### config.mk
export PLATFORM = ihp-sg13g2
export DESIGN_NAME = sram_ctrl
export DESIGN_NICKNAME = d
export VERILOG_FILES = /design/src/rtl/sram_pkg.sv /design/src/rtl/sram_wait_cnt.sv /design/src/rtl/sram_ctrl.sv
export SDC_FILE = /design/constraint.sdc
export NUM_CORES = 1
export LEC_CHECK = 0
export ABC_AREA = 1
export BUFFER_PORTS_ARGS = -buffer_cell sg13g2_buf_4
export CAP_MARGIN = 10
export CORE_ASPECT_RATIO = 1.75
export CORE_MARGIN = 20
export CORE_UTILIZATION = 57
export CTS_CLUSTER_SIZE = 6
export DETAILED_ROUTE_END_ITERATION = 10
export GPL_ROUTABILITY_DRIVEN = 0
export PLACE_DENSITY = 0.93
export SLEW_MARGIN = 20
export SYNTH_ARGS = -nofsm -noshare
export SYNTH_HDL_FRONTEND = slang
export SYNTH_SLANG_ARGS = --single-unit
export TNS_END_PERCENT = 1
### constraint.sdc
create_clock -name i_clk -period 2.9 [get_ports i_clk]
set_input_delay 0.145 -clock i_clk [delete_from_list [all_inputs] [get_ports i_clk]]
set_output_delay 0.145 -clock i_clk [all_outputs]
set_load 0.01 [all_outputs]
### src/rtl/sram_pkg.sv
// Shared types and constants for the 16-bit asynchronous SRAM controller.
// Pin bundle struct lets the controller compute and register all pins as one word.
package sram_pkg;

  localparam int SRAM_AW = 18;
  localparam int SRAM_DW = 16;

  typedef enum logic [1:0] {
    IDLE = 2'd0,
    LO   = 2'd1,
    HI   = 2'd2,
    DONE = 2'd3
  } sram_state_e;

  typedef struct packed {
    logic               ce_n;
    logic               we_n;
    logic               oe_n;
    logic               lb_n;
    logic               ub_n;
    logic               dq_oe;
    logic [SRAM_AW-1:0] addr;
    logic [SRAM_DW-1:0] dq;
  } sram_pins_t;

  localparam sram_pins_t PINS_RESET = '{
    ce_n:  1'b1,
    we_n:  1'b1,
    oe_n:  1'b1,
    lb_n:  1'b1,
    ub_n:  1'b1,
    dq_oe: 1'b0,
    addr:  {SRAM_AW{1'b0}},
    dq:    {SRAM_DW{1'b0}}
  };

endpackage

### src/rtl/sram_wait_cnt.sv
// Phase wait counter: loads WAIT_CYCLES-1 on phase entry, counts down,
// and flags the final cycle of the phase when it reaches zero.
module sram_wait_cnt #(
  parameter int WAIT_CYCLES = 1
) (
  input  logic clk_i,
  input  logic rst_ni,
  input  logic load_i,
  input  logic dec_i,
  output logic last_o
);

  localparam logic [2:0] LOAD_VAL = 3'(WAIT_CYCLES - 1);

  logic [2:0] cnt_q, cnt_d;

  // Next count: reload wins over decrement, saturate at zero
  always_comb begin
    cnt_d = cnt_q;
    if (load_i) begin
      cnt_d = LOAD_VAL;
    end else if (dec_i && (cnt_q != 3'd0)) begin
      cnt_d = cnt_q - 3'd1;
    end else begin
      cnt_d = cnt_q;
    end
  end

  // Count register
  always_ff @(posedge clk_i or negedge rst_ni) begin
    if (!rst_ni) begin
      cnt_q <= 3'd0;
    end else begin
      cnt_q <= cnt_d;
    end
  end

  assign last_o = (cnt_q == 3'd0);

endmodule

### src/rtl/sram_ctrl.sv
// MEM-stage controller mapping 32-bit loads/stores onto a 16-bit SRAM as
// two halfword phases (LO then HI); all SRAM pins and o_rdata are registered.
module sram_ctrl
  import sram_pkg::*;
#(
  parameter int WAIT_CYCLES = 1
) (
  input  logic               i_clk,
  input  logic               i_rst_n,
  input  logic               i_req,
  input  logic               i_wren,
  input  logic [31:0]        i_addr,
  input  logic [31:0]        i_wdata,
  input  logic [3:0]         i_bmask,
  output logic [31:0]        o_rdata,
  output logic               o_sram_stall,
  output logic [SRAM_AW-1:0] o_SRAM_ADDR,
  output logic [SRAM_DW-1:0] o_SRAM_DQ,
  input  logic [SRAM_DW-1:0] i_SRAM_DQ,
  output logic               o_SRAM_DQ_OE,
  output logic               o_SRAM_CE_N,
  output logic               o_SRAM_WE_N,
  output logic               o_SRAM_OE_N,
  output logic               o_SRAM_LB_N,
  output logic               o_SRAM_UB_N
);

  sram_state_e state_q, state_d;
  logic        wren_q, wren_d;
  logic [16:0] addr_q, addr_d;
  logic [31:0] wdata_q, wdata_d;
  logic [3:0]  bmask_q, bmask_d;
  logic [31:0] rdata_q, rdata_d;
  sram_pins_t  pins_q, pins_d;

  logic        cur_wren;
  logic [16:0] cur_addr;
  logic [31:0] cur_wdata;
  logic [3:0]  cur_bmask;
  logic        phase_hi;
  logic        wc_load, wc_dec, wc_last;
  logic        addr_unused;

  assign addr_unused = ^{i_addr[31:19], i_addr[1:0]};

  sram_wait_cnt #(
    .WAIT_CYCLES (WAIT_CYCLES)
  ) u_wait_cnt (
    .clk_i  (i_clk),
    .rst_ni (i_rst_n),
    .load_i (wc_load),
    .dec_i  (wc_dec),
    .last_o (wc_last)
  );

  // Next-state, request latch and load data capture
  always_comb begin
    state_d   = state_q;
    wren_d    = wren_q;
    addr_d    = addr_q;
    wdata_d   = wdata_q;
    bmask_d   = bmask_q;
    rdata_d   = rdata_q;
    // In IDLE the request is not latched yet, so pins must see the live inputs
    cur_wren  = wren_q;
    cur_addr  = addr_q;
    cur_wdata = wdata_q;
    cur_bmask = bmask_q;
    case (state_q)
      IDLE: begin
        if (i_req) begin
          wren_d    = i_wren;
          addr_d    = i_addr[18:2];
          wdata_d   = i_wdata;
          bmask_d   = i_bmask;
          cur_wren  = i_wren;
          cur_addr  = i_addr[18:2];
          cur_wdata = i_wdata;
          cur_bmask = i_bmask;
          if (!i_wren) begin
            state_d = LO;
          end else if (i_bmask == 4'b0000) begin
            state_d = DONE;
          end else if (i_bmask[1:0] == 2'b00) begin
            state_d = HI;
          end else begin
            state_d = LO;
          end
        end else begin
          state_d = IDLE;
        end
      end
      LO: begin
        if (wc_last) begin
          if (!wren_q) begin
            rdata_d[15:0] = i_SRAM_DQ;
          end else begin
            rdata_d = rdata_q;
          end
          if (!wren_q || (bmask_q[3:2] != 2'b00)) begin
            state_d = HI;
          end else begin
            state_d = DONE;
          end
        end else begin
          state_d = LO;
        end
      end
      HI: begin
        if (wc_last) begin
          if (!wren_q) begin
            rdata_d[31:16] = i_SRAM_DQ;
          end else begin
            rdata_d = rdata_q;
          end
          state_d = DONE;
        end else begin
          state_d = HI;
        end
      end
      DONE: begin
        state_d = IDLE;
      end
      default: begin
        state_d = IDLE;
      end
    endcase
  end

  // Pin values for the state being entered, so registered pins line up with it
  always_comb begin
    pins_d       = pins_q;
    pins_d.ce_n  = 1'b1;
    pins_d.we_n  = 1'b1;
    pins_d.oe_n  = 1'b1;
    pins_d.lb_n  = 1'b1;
    pins_d.ub_n  = 1'b1;
    pins_d.dq_oe = 1'b0;
    phase_hi     = (state_d == HI);
    if ((state_d == LO) || (state_d == HI)) begin
      pins_d.ce_n = 1'b0;
      pins_d.addr = {cur_addr, phase_hi};
      if (cur_wren) begin
        pins_d.we_n  = 1'b0;
        pins_d.dq_oe = 1'b1;
        pins_d.dq    = phase_hi ? cur_wdata[31:16] : cur_wdata[15:0];
        pins_d.lb_n  = phase_hi ? ~cur_bmask[2] : ~cur_bmask[0];
        pins_d.ub_n  = phase_hi ? ~cur_bmask[3] : ~cur_bmask[1];
      end else begin
        pins_d.oe_n = 1'b0;
        pins_d.lb_n = 1'b0;
        pins_d.ub_n = 1'b0;
      end
    end else begin
      pins_d.ce_n = 1'b1;
    end
  end

  assign wc_load = ((state_d == LO) || (state_d == HI)) && (state_d != state_q);
  assign wc_dec  = (state_q == LO) || (state_q == HI);

  // State, request latch, read data and pin registers
  always_ff @(posedge i_clk or negedge i_rst_n) begin
    if (!i_rst_n) begin
      state_q <= IDLE;
      wren_q  <= 1'b0;
      addr_q  <= 17'd0;
      wdata_q <= 32'd0;
      bmask_q <= 4'd0;
      rdata_q <= 32'd0;
      pins_q  <= PINS_RESET;
    end else begin
      state_q <= state_d;
      wren_q  <= wren_d;
      addr_q  <= addr_d;
      wdata_q <= wdata_d;
      bmask_q <= bmask_d;
      rdata_q <= rdata_d;
      pins_q  <= pins_d;
    end
  end

  assign o_sram_stall = ((state_q == IDLE) && i_req) || (state_q == LO) || (state_q == HI);
  assign o_rdata      = rdata_q;
  assign o_SRAM_ADDR  = pins_q.addr;
  assign o_SRAM_DQ    = pins_q.dq;
  assign o_SRAM_DQ_OE = pins_q.dq_oe;
  assign o_SRAM_CE_N  = pins_q.ce_n;
  assign o_SRAM_WE_N  = pins_q.we_n;
  assign o_SRAM_OE_N  = pins_q.oe_n;
  assign o_SRAM_LB_N  = pins_q.lb_n;
  assign o_SRAM_UB_N  = pins_q.ub_n;

endmodule

==> results.json, run 1 <==
{
  "outcome": "complete, but fails checks",
  "violations": "fanout limit",
  "timing.max_cap.violations": 0,
  "finalHoldViolations": 0,
  "synth_compound_area_share_pct": 5.26,
  "synth_xor_area_share_pct": 0.282,
  "syn_inst": 543,
  "die_w_um": 142,
  "endpoint_kind": "flip-flop",
  "fmax_ghz": 0.495,
  "fin_skew_ns": 0.00995,
  "cts_resized": 0,
  "numPortBuffers": 145,
  "drt-total-wl_mm": 27.4,
  "synth_comb_area_leader": "simple AND/OR/NAND/NOR gates",
  "dr.pass1.iters": 7,
  "synth-main-ff-cell": "dfrbpq_1",
  "rsz0062_at_grt": "false",
  "multi_input_area_um2": 3140,
  "syn-num-nets": 631,
  "drcViolationCount": 0,
  "cts_tree": "built",
  "ys_ff_latch": 131,
  "vias_per_cell": 6.26,
  "power_density_nw_per_um2": 591,
  "synth_commonest_cells": "dfrbpq_1 (131), nand2_1 (126), inv_1 (68), o21ai_1 (53), mux2_1 (51)",
  "r2r_slack_ns": 0.88,
  "wl_per_cell_um": 32.7,
  "worstHoldPathType": "in -> reg",
  "drive_above_1_share_pct": 26.3,
  "seq_area_frac_synth_pct": 62.4,
  "fp.coreArea_um2": 17600,
  "worstPathArrival_ns": 2.27,
  "drv_fanout": 1,
  "netlist_area_um2": 10300,
  "avgSynthCellArea_um2": 18.9,
  "grt_pass1_vias": 5153,
  "slew_headroom_pct": 83.9,
  "final-max-slew-violation-count": 0,
  "grt-ovfl-total": 0,
  "fin_tns_setup_ns": 0,
  "drtAntennaViolNets": 0,
  "grt_pass1_wl_mm": 40.7,
  "reg2regPathDepth": 11,
  "vias": 5243,
  "synth.area.top_cells": "dfrbpq_1 (62%), mux2_1 (9.0%), nand2_1 (8.9%), o21ai_1 (4.7%), inv_1 (3.6%)",
  "setup_viol": 0,
  "cts_sinks": 131,
  "fill_cells": 459,
  "critPathLaunchType": "flip-flop",
  "r2r-start": "state_q[0]$_DFF_PN0_",
  "clk_pin_slew_ns": 0.02,
  "hold_depth": 5,
  "start_util_pct": 58.4,
  "synth_top_area_cell": "dfrbpq_1",
  "taps": 0,
  "required_ns": 3.14,
  "diodes": 0,
  "crit_fanout": 8,
  "ff_latch_area_um2": 6420,
  "hpwlAfterDp_mm": 17.0,
  "pin_count": 161,
  "die_area_um2": 30800,
  "finish.utilization_pct": 85.9,
  "antenna_found_initial": 0,
  "synth.most_common_cell": "dfrbpq_1",
  "initialDrtViolationCount": 369,
  "numCtsBuffers": 49,
  "synth_cell_type_count": 25,
  "worst_slew_pin_slew_ns": 0.403,
  "period_needed_ns": 2.02,
  "ir_drop_mv": 10.4,
  "synthSimpleGateAreaFrac_pct": 16.0,
  "worstSetupPathType": "reg -> reg",
  "area_growth_pct": 47.0,
  "min_from": "i_bmask[3]",
  "clockRootBuffer": "buf_8",
  "cts_setup_buffers": 0,
  "clockBufferDepth": 3,
  "die_h_um": 218,
  "placed_area_um2": 12500,
  "rr_endpoint": "o_SRAM_DQ[12]$_DFFE_PN0P_",
  "leakagePower_nw": 341,
  "synth_top_cell_area_share_pct": 62.4,
  "clock_latency_ns": 0.37,
  "whs_endpoint": "bmask_q[3]$_DFF_PN0_",
  "synth.area.mux_share_pct": 9.00,
  "placementRows": 46,
  "cts-hold-fix-buffers": 65,
  "grt_max_degree": 17,
  "design_area_um2": 15100,
  "fin_crit_sh_pct": 69.7,
  "finalNetCount": 924,
  "critPathLaunch": "state_q[0]$_DFF_PN0_",
  "yosys_warnings": 1,
  "track_usage_pct": 12.2,
  "cts_max_level": 5
}
-- power by group --
part / switching [W] / internal [W] / total, W
clock network: 0.000701 / 0.00164 / 0.00234
registers: 0.000306 / 0.00370 / 0.00401
logic: 0.00143 / 0.00117 / 0.00260
-- metrics by stage --
step / power, W / std cells / hold WS, ns / worst slack (ns)
detailed placement: 0.00637 / 717 / 0.288 / 0.946
global placement: 0.00621 / 717 / 0.286 / 1.03
global route: 0.00930 / 837 / 0.0690 / 0.751
floorplan: 0.00536 / 543 / 0.242 / 1.68
CTS: 0.00879 / 834 / 0.00447 / 0.943
finish: 0.00894 / 837 / 0.0650 / 0.879
-- registers in the layout, indices dropped and copies added (netlist names) --
signal,flops
o_SRAM_OE_N,1
o_SRAM_CE_N,1
state_q,2
o_rdata,32
o_SRAM_DQ,16
wren_q,1
o_SRAM_ADDR,18
u_wait_cnt.cnt_q,3
addr_q,17
bmask_q,4
wdata_q,32
o_SRAM_UB_N,1
o_SRAM_DQ_OE,1
o_SRAM_WE_N,1
o_SRAM_LB_N,1
-- routing by layer --
metal,track usage (%),up-vias,routed length [um]
Metal5,0,-,13
Metal4,0.417,6,1660
Metal3,15.4,285,10100
Metal1,-,2438,-
Metal2,35.3,2514,15600
-- critical path: stages (launching register included) --
cell and delay [ns]:
dfrbpq_1 0.21, nor3_2 0.36, buf_1 0.24, buf_1 0.17, buf_1 0.21, buf_1 0.21
nand2_1 0.08, o21ai_1 0.07, nand4_1 0.16, nand2_1 0.09, nand2_2 0.06, nand2_1 0.04
-- placed cells by master, fill, tap and decap left out, drive strengths merged --
cell type,count
nand2,138
nor2,16
dlygate4sd3,68
xnor2,1
nor2b,1
nor3,4
nand3b,2
a21oi,6
dfrbpq,131
nand4,16
xor2,1
mux2,51
nand3,21
buf,252
and2,1
inv,75
o21ai,53
-- kinds of logic (layout without fill, tap and decap cells) --
group | Yosys count | after routing
XOR/XNOR | 2 | 2
AND/OR/NAND/NOR | 199 | 199
AO/OA/AOI/OAI | 59 | 59
buffers and inverters | 101 | 395
multiplexers | 51 | 51
flip-flops | 131 | 131
-- worst max path at each step --
stage                                   to  slack (ns)  cells past startpoint
2_1_floorplan  o_SRAM_ADDR[10]$_DFFE_PN0P_        1.68                     12
3_3_place_gp     o_SRAM_DQ[13]$_DFFE_PN0P_        1.03                     13
3_5_place_dp     o_SRAM_DQ[12]$_DFFE_PN0P_        0.95                     13
4_1_cts          o_SRAM_DQ[12]$_DFFE_PN0P_        0.94                     11
5_1_grt          o_SRAM_DQ[12]$_DFFE_PN0P_        0.75                     11
6_report         o_SRAM_DQ[12]$_DFFE_PN0P_        0.88                     11
-- area by class of cell --
cell class,instances,share of cell area [%]
flip-flops and latches,131,42.4
repair buffers,271,24.0
multi-input cells,311,20.8
clock buffers,49,9.95
inverters,72,2.69
clock inverters,3,0.108
(Power assumes the default switching activity.)
==> run 2, diff against run 1 <==
--- a/config.mk
+++ b/config.mk
@@ -5,16 +5,16 @@
 export SDC_FILE = /design/constraint.sdc
 export NUM_CORES = 1
 export LEC_CHECK = 0
-export ABC_AREA = 1
+export ABC_AREA = 0
 export BUFFER_PORTS_ARGS = -buffer_cell sg13g2_buf_4
 export CAP_MARGIN = 10
 export CORE_ASPECT_RATIO = 1.75
 export CORE_MARGIN = 20
-export CORE_UTILIZATION = 57
+export CORE_UTILIZATION = 52
 export CTS_CLUSTER_SIZE = 6
 export DETAILED_ROUTE_END_ITERATION = 10
 export GPL_ROUTABILITY_DRIVEN = 0
-export PLACE_DENSITY = 0.93
+export PLACE_DENSITY = 0.87
 export SLEW_MARGIN = 20
 export SYNTH_ARGS = -nofsm -noshare
 export SYNTH_HDL_FRONTEND = slang
==> constraint.sdc (replaced) <==
create_clock -name i_clk -period 2.1 [get_ports i_clk]
set_input_delay 0.105 -clock i_clk [delete_from_list [all_inputs] [get_ports i_clk]]
set_output_delay 0.105 -clock i_clk [all_outputs]
set_load 0.01 [all_outputs]
==> run 2 against run 1 <==
Largest cell class unchanged. Sequential share of layout area grew 1.2 points. Combinational power grew 31%. Clock skew is essentially flat. The run still ends with fanout limit unresolved. Fmax grew 12%. Sequential power grew 37%. Register-to-register slack lost 0.58 ns.
==> results.json, run 2 <==
{
  "outcome": "complete, but fails checks",
  "violations": "fanout limit",
  "synth_top_cell_area_share_pct": 65.9,
  "synth.most_common_cell": "dfrbpq_1",
  "drtAntennaViolNets": 0,
  "leakagePower_nw": 409,
  "slew_headroom_pct": 87.5,
  "worstPathArrival_ns": 2.00,
  "fin_skew_ns": 0.00962,
  "final_cells": 738,
  "finish.utilization_pct": 80.2,
  "synth.area.top_cells": "dfrbpq_1 (66%), mux2_1 (13%), nand2_1 (3.1%), nor2_1 (3.0%), a221oi_1 (2.5%)",
  "pin_count": 161,
  "cts_max_level": 5,
  "clockBufferDepth": 3,
  "critPathLaunchType": "flip-flop",
  "grt_max_degree": 17,
  "placementRows": 47,
  "cts_tree": "built",
  "synth_commonest_cells": "dfrbpq_1 (131), mux2_1 (69), nand2_1 (41), nor2_1 (40), o21ai_1 (27)",
  "die_area_um2": 31700,
  "finalHoldViolations": 0,
  "power_density_nw_per_um2": 824,
  "dr.pass1.iters": 4,
  "worst_slew_pin_slew_ns": 0.315,
  "pre_cts_ws_ns": 0.461,
  "clock_latency_ns": 0.37,
  "cts_setup_buffers": 0,
  "dp_cells": 616,
  "antenna_found_initial": 0,
  "initialDrtViolationCount": 288,
  "rsz0062_at_grt": "false",
  "seq_area_frac_synth_pct": 65.9,
  "diodes": 0,
  "numPortBuffers": 145,
  "fin_tns_setup_ns": 0,
  "critPathMaxStageDelay_ns": 0.22,
  "synth-main-ff-cell": "dfrbpq_1",
  "start_util_pct": 53.2,
  "worstSetupPathType": "reg -> reg",
  "avgSynthCellArea_um2": 22.3,
  "cts_sinks": 131,
  "vias_per_cell": 6.42,
  "grt_pass1_vias": 4901,
  "netlist_area_um2": 9750,
  "yosys_warnings": 1,
  "period_needed_ns": 1.81,
  "setup_viol": 0,
  "final-max-slew-violation-count": 0,
  "drv_fanout": 1,
  "critPathMostFrequentCell": "buf_1",
  "drive_above_1_share_pct": 27.6,
  "slowest_stage": "buf_1",
  "drt-total-wl_mm": 26.3,
  "fp.coreArea_um2": 18300,
  "ir_drop_mv": 12.5,
  "grt-ovfl-total": 0,
  "worst_slack_ns": 0.295,
  "worstHoldPathType": "in -> reg",
  "required_ns": 2.30,
  "crit_fanout": 8,
  "synth_top_area_cell": "dfrbpq_1",
  "layout_common_cells": "buf_4 (145), dfrbpq_1 (131), dlygate4sd3_1 (70)",
  "grt_pass1_wl_mm": 39.6,
  "wl_per_cell_um": 35.7,
  "fmax_ghz": 0.554,
  "clk_pin_slew_ns": 0.02,
  "clockRootBuffer": "buf_8",
  "syn-num-nets": 525,
  "final_common_cell": "buf_4",
  "hpwlAfterDp_mm": 15.7,
  "crit_chain": "inv_1 > and2_1 > buf_1 > a21oi_2 > buf_1 > a21oi_2 > buf_1 > nor2_1 > a221oi_1",
  "fin_crit_sh_pct": 86.0,
  "numCtsBuffers": 49,
  "track_usage_pct": 11.7,
  "syn_inst": 437,
  "vias": 4736,
  "timing.max_cap.violations": 0,
  "drcViolationCount": 0,
  "taps": 0,
  "ys_ff_latch": 131,
  "area_growth_pct": 51.0,
  "endpoint_kind": "flip-flop",
  "finalNetCount": 825,
  "die_h_um": 221,
  "die_w_um": 143,
  "synth_cell_type_count": 29
}
run 2: cell types whose count changed after synthesis, sizes merged, moves of 19 or more:
cell / change
nand3: -21
inv: -45
nor2: +26
nand2: -96
o21ai: -26
nor2b: +19
run 2: per-layer routing:
layer / track usage [%] / routed length, um
Metal4: 1.68 / 1620
Metal3: 15.0 / 9840
Metal2: 32.1 / 14900
Metal5: 0 / 7
run 2: where the power goes:
group          total, W  internal [W]  switching [W]
Sequential      0.00551       0.00509       0.000418
Clock           0.00321       0.00226       0.000949
Combinational   0.00340       0.00173        0.00167
run 2: logic make-up after synthesis:
logic type / Yosys count / synth area share [%]
flip-flops: 131 / 65.9
buffers and inverters: 48 / 3.72
AO/OA/AOI/OAI: 73 / 8.01
multiplexers: 69 / 12.8
AND/OR/NAND/NOR: 116 / 9.57
run 2: worst max-delay path, delay by kind of cell, from the launching register on:
kind | cells | cell delay (ns)
buffers and inverters | 4 | 0.73
AOI/OAI and AO/OA | 3 | 0.43
DFF | 1 | 0.21
and+or+nand+nor | 2 | 0.26
run 2: final timing paths:
path | cells after the start | start | end | slack [ns]
max | 9 | state_q[0]$_DFF_PN0_ | o_SRAM_DQ[2]$_DFFE_PN0P_ | 0.29
min | 4 | i_wren | o_SRAM_DQ[9]$_DFFE_PN0P_ | 0.1
max reg2reg | 9 | state_q[0]$_DFF_PN0_ | o_SRAM_DQ[2]$_DFFE_PN0P_ | 0.29
min reg2reg | 2 | o_rdata[14]$_DFFE_PN0P_ | o_rdata[14]$_DFFE_PN0P_ | 0.29
max in group asynchronous | 5 | i_rst_n | wdata_q[17]$_DFF_PN0_ | 1.03
min in group asynchronous | 2 | i_rst_n | wdata_q[30]$_DFF_PN0_ | 0.34
run 2: final cells by class:
cell class,count,area (um2)
Fill cell,551,3620
Multi-Input combinational cell,258,2960
Clock inverter,3,16.3
Sequential cell,131,6420
Timing Repair Buffer,270,3650
Inverter,27,160
Clock buffer,49,1500
run 2: repair_timing:
item                      CTS  global route
hold buffers               70             0
hold endpoints to repair   97             0
resized for setup           0             0
run 2: metrics by stage:
stage                     power, W  cell area (um2)  hold WS, ns
after global placement     0.00845            12000        0.276
after floorplan            0.00715             9750        0.202
after global routing        0.0126            14700       0.0908
after CTS                   0.0119            14700       0.0691
final                       0.0121            14700       0.0964
after detailed placement   0.00859            12000        0.278
==> run 3, diff against run 2 <==
--- a/config.mk
+++ b/config.mk
@@ -15,6 +15,7 @@
 export DETAILED_ROUTE_END_ITERATION = 10
 export GPL_ROUTABILITY_DRIVEN = 0
 export PLACE_DENSITY = 0.87
+export REMOVE_ABC_BUFFERS = 1
 export SLEW_MARGIN = 20
 export SYNTH_ARGS = -nofsm -noshare
 export SYNTH_HDL_FRONTEND = slang
==> run 3 against run 2 <==
The run still ends with fanout limit unresolved. Design area grew 0.11%. Sequential share of layout area is essentially flat. Clock power is essentially flat. Hold slack gained 0.0019 ns. Via count shrank 5.4%. Fmax grew 1.8%. Critical path depth shrank 1. Clock skew shrank 0.0038 ns. Core utilization grew 0.089 points. Power shrank 0.93%. Routed wire length shrank 7.7%. Sequential cell count is the same. Critical path type unchanged. Critical endpoint is now o_SRAM_DQ[3]$_DFFE_PN0P_. Highest routed layer unchanged.
==> results.json, run 3 (same netlist as run 2, synthesis figures left out) <==
{
  "crit_chain": "inv_1 > and2_1 > buf_1 > buf_1 > buf_1 > mux2_1 > nor2_1 > a221oi_1",
  "cts_tree": "built",
  "placed_area_um2": 12100,
  "drtAntennaViolNets": 0,
  "numPortBuffers": 145,
  "cts_setup_buffers": 0,
  "area_growth_pct": 51.1,
  "track_usage_pct": 10.7,
  "power_density_nw_per_um2": 816,
  "cts_max_level": 5,
  "wl_per_cell_um": 32.9,
  "required_ns": 2.29,
  "final-max-slew-violation-count": 0,
  "diodes": 0,
  "cts_resized": 0,
  "grt-ovfl-total": 0,
  "outcome": "complete, but fails checks",
  "critPathMostFrequentCell": "buf_1",
  "fp.coreArea_um2": 18300,
  "design_area_um2": 14700,
  "clk_pin_slew_ns": 0.03,
  "endpoint_kind": "flip-flop",
  "critPathMaxStageDelay_ns": 0.23,
  "fin_crit_sh_pct": 84.4,
  "power.switching_w": 0.00292,
  "layout_common_cells": "buf_4 (145), dfrbpq_1 (131), dlygate4sd3_1 (70)",
  "rsz0062_at_grt": "false",
  "slowest_stage": "and2_1",
  "p_sw_share_pct": 24.3,
  "placementRows": 47,
  "die_area_um2": 31700,
  "hpwlAfterDp_mm": 16.0,
  "leakagePower_nw": 404,
  "finish.utilization_pct": 80.3,
  "pin_count": 161,
  "clock_latency_ns": 0.36,
  "final_common_cell": "buf_4",
  "drcViolationCount": 0,
  "violations": "fanout limit",
  "pwr-share-seq_pct": 45.7,
  "die_w_um": 143,
  "vias": 4478,
  "drv_fanout": 1,
  "numCtsBuffers": 49,
  "r2r_slack_ns": 0.33,
  "fill_cells": 567,
  "p_int_w": 0.00909,
  "worstHoldPathType": "in -> reg",
  "critPathLaunchType": "flip-flop",
  "drt-total-wl_mm": 24.3,
  "start_util_pct": 53.2,
  "cts_sinks": 131,
  "worst_slew_pin_slew_ns": 0.418,
  "initialDrtViolationCount": 280,
  "fmax_ghz": 0.564,
  "slew_headroom_pct": 83.3,
  "clockBufferDepth": 3,
  "grt_max_degree": 17,
  "drive_above_1_share_pct": 27.7,
  "crit_fanout": 8,
  "period_needed_ns": 1.77,
  "grt_pass1_vias": 4763,
  "setup_viol": 0,
  "grt_pass1_wl_mm": 36.7,
  "clockRootBuffer": "buf_8",
  "vias_per_cell": 6.05,
  "dr.pass1.iters": 4,
  "combPwrFrac_pct": 27.7,
  "pwr-share-clk_pct": 26.6,
  "fin_skew_ns": 0.00585,
  "worstSetupPathType": "reg -> reg",
  "timing.max_cap.violations": 0,
  "ir_drop_mv": 19.1,
  "final_cells": 740,
  "fin_tns_setup_ns": 0,
  "worstPathArrival_ns": 1.97,
  "die_h_um": 221,
  "dp_cells": 618,
  "finalNetCount": 827,
  "antenna_found_initial": 0,
  "cts-hold-fix-buffers": 70,
  "finalHoldViolations": 0,
  "taps": 0
}
-- run 3: cell types whose count changed in the layout (fill, tap and decap cells not counted) --
| cell | change |
|---|---|
| buf_2 | +1 |
| buf_1 | +1 |
-- run 3: critical path, delay by kind of cell (launching register included) --
family / cells / cell delay (ns)
flops: 1 / 0.21
buf+inv: 4 / 0.77
simple gates: 2 / 0.27
mux: 1 / 0.16
compound gates: 1 / 0.19
-- run 3: cell type report --
cell class	instances	area [um2]	share of cell area (%)
inverter	27	160	1.08
clock buffer	49	1500	10.2
sequential	131	6420	43.6
timing repair buffer	272	3670	24.9
clock inverter	3	16.3	0.111
multi-input combinational	258	2960	20.1
-- run 3: path summary, 6_finish.rpt --
kind	endpoint	startpoint	cells after the start
max	o_SRAM_DQ[3]$_DFFE_PN0P_	state_q[0]$_DFF_PN0_	8
min reg2reg	o_rdata[5]$_DFFE_PN0P_	o_rdata[5]$_DFFE_PN0P_	2
max reg2reg	o_SRAM_DQ[3]$_DFFE_PN0P_	state_q[0]$_DFF_PN0_	8
min	state_q[1]$_DFF_PN0_	i_req	4
max in group asynchronous	addr_q[1]$_DFF_PN0_	i_rst_n	5
min in group asynchronous	o_rdata[31]$_DFFE_PN0P_	i_rst_n	2
-- run 3: metrics by stage --
stage | hold slack (ns) | setup slack [ns] | power (W)
global route | 0.0793 | 0.161 | 0.0125
detailed placement | 0.280 | 0.409 | 0.00861
global placement | 0.274 | 0.485 | 0.00845
floorplan | 0.202 | -0.344 | 0.00708
CTS | 0.0677 | 0.369 | 0.0119
finish | 0.0983 | 0.327 | 0.0120
-- run 3: power groups by stage --
stage          Combinational [W]  Clock, W  Sequential (W)
2_1_floorplan            0.00159         0         0.00549
3_3_place_gp             0.00302         0         0.00543
3_5_place_dp             0.00314         0         0.00547
4_1_cts                  0.00327   0.00317         0.00547
5_1_grt                  0.00362   0.00334         0.00557
6_report                 0.00332   0.00320         0.00549
-- run 3: per-layer routing --
metal	global-route usage, %	vias to the layer above	routed length (um)
Metal2	30.5	2148	14800
Metal3	13.6	115	8940
Metal4	0.289	2	614
Metal1	-	2213	-
Metal5	0	-	3
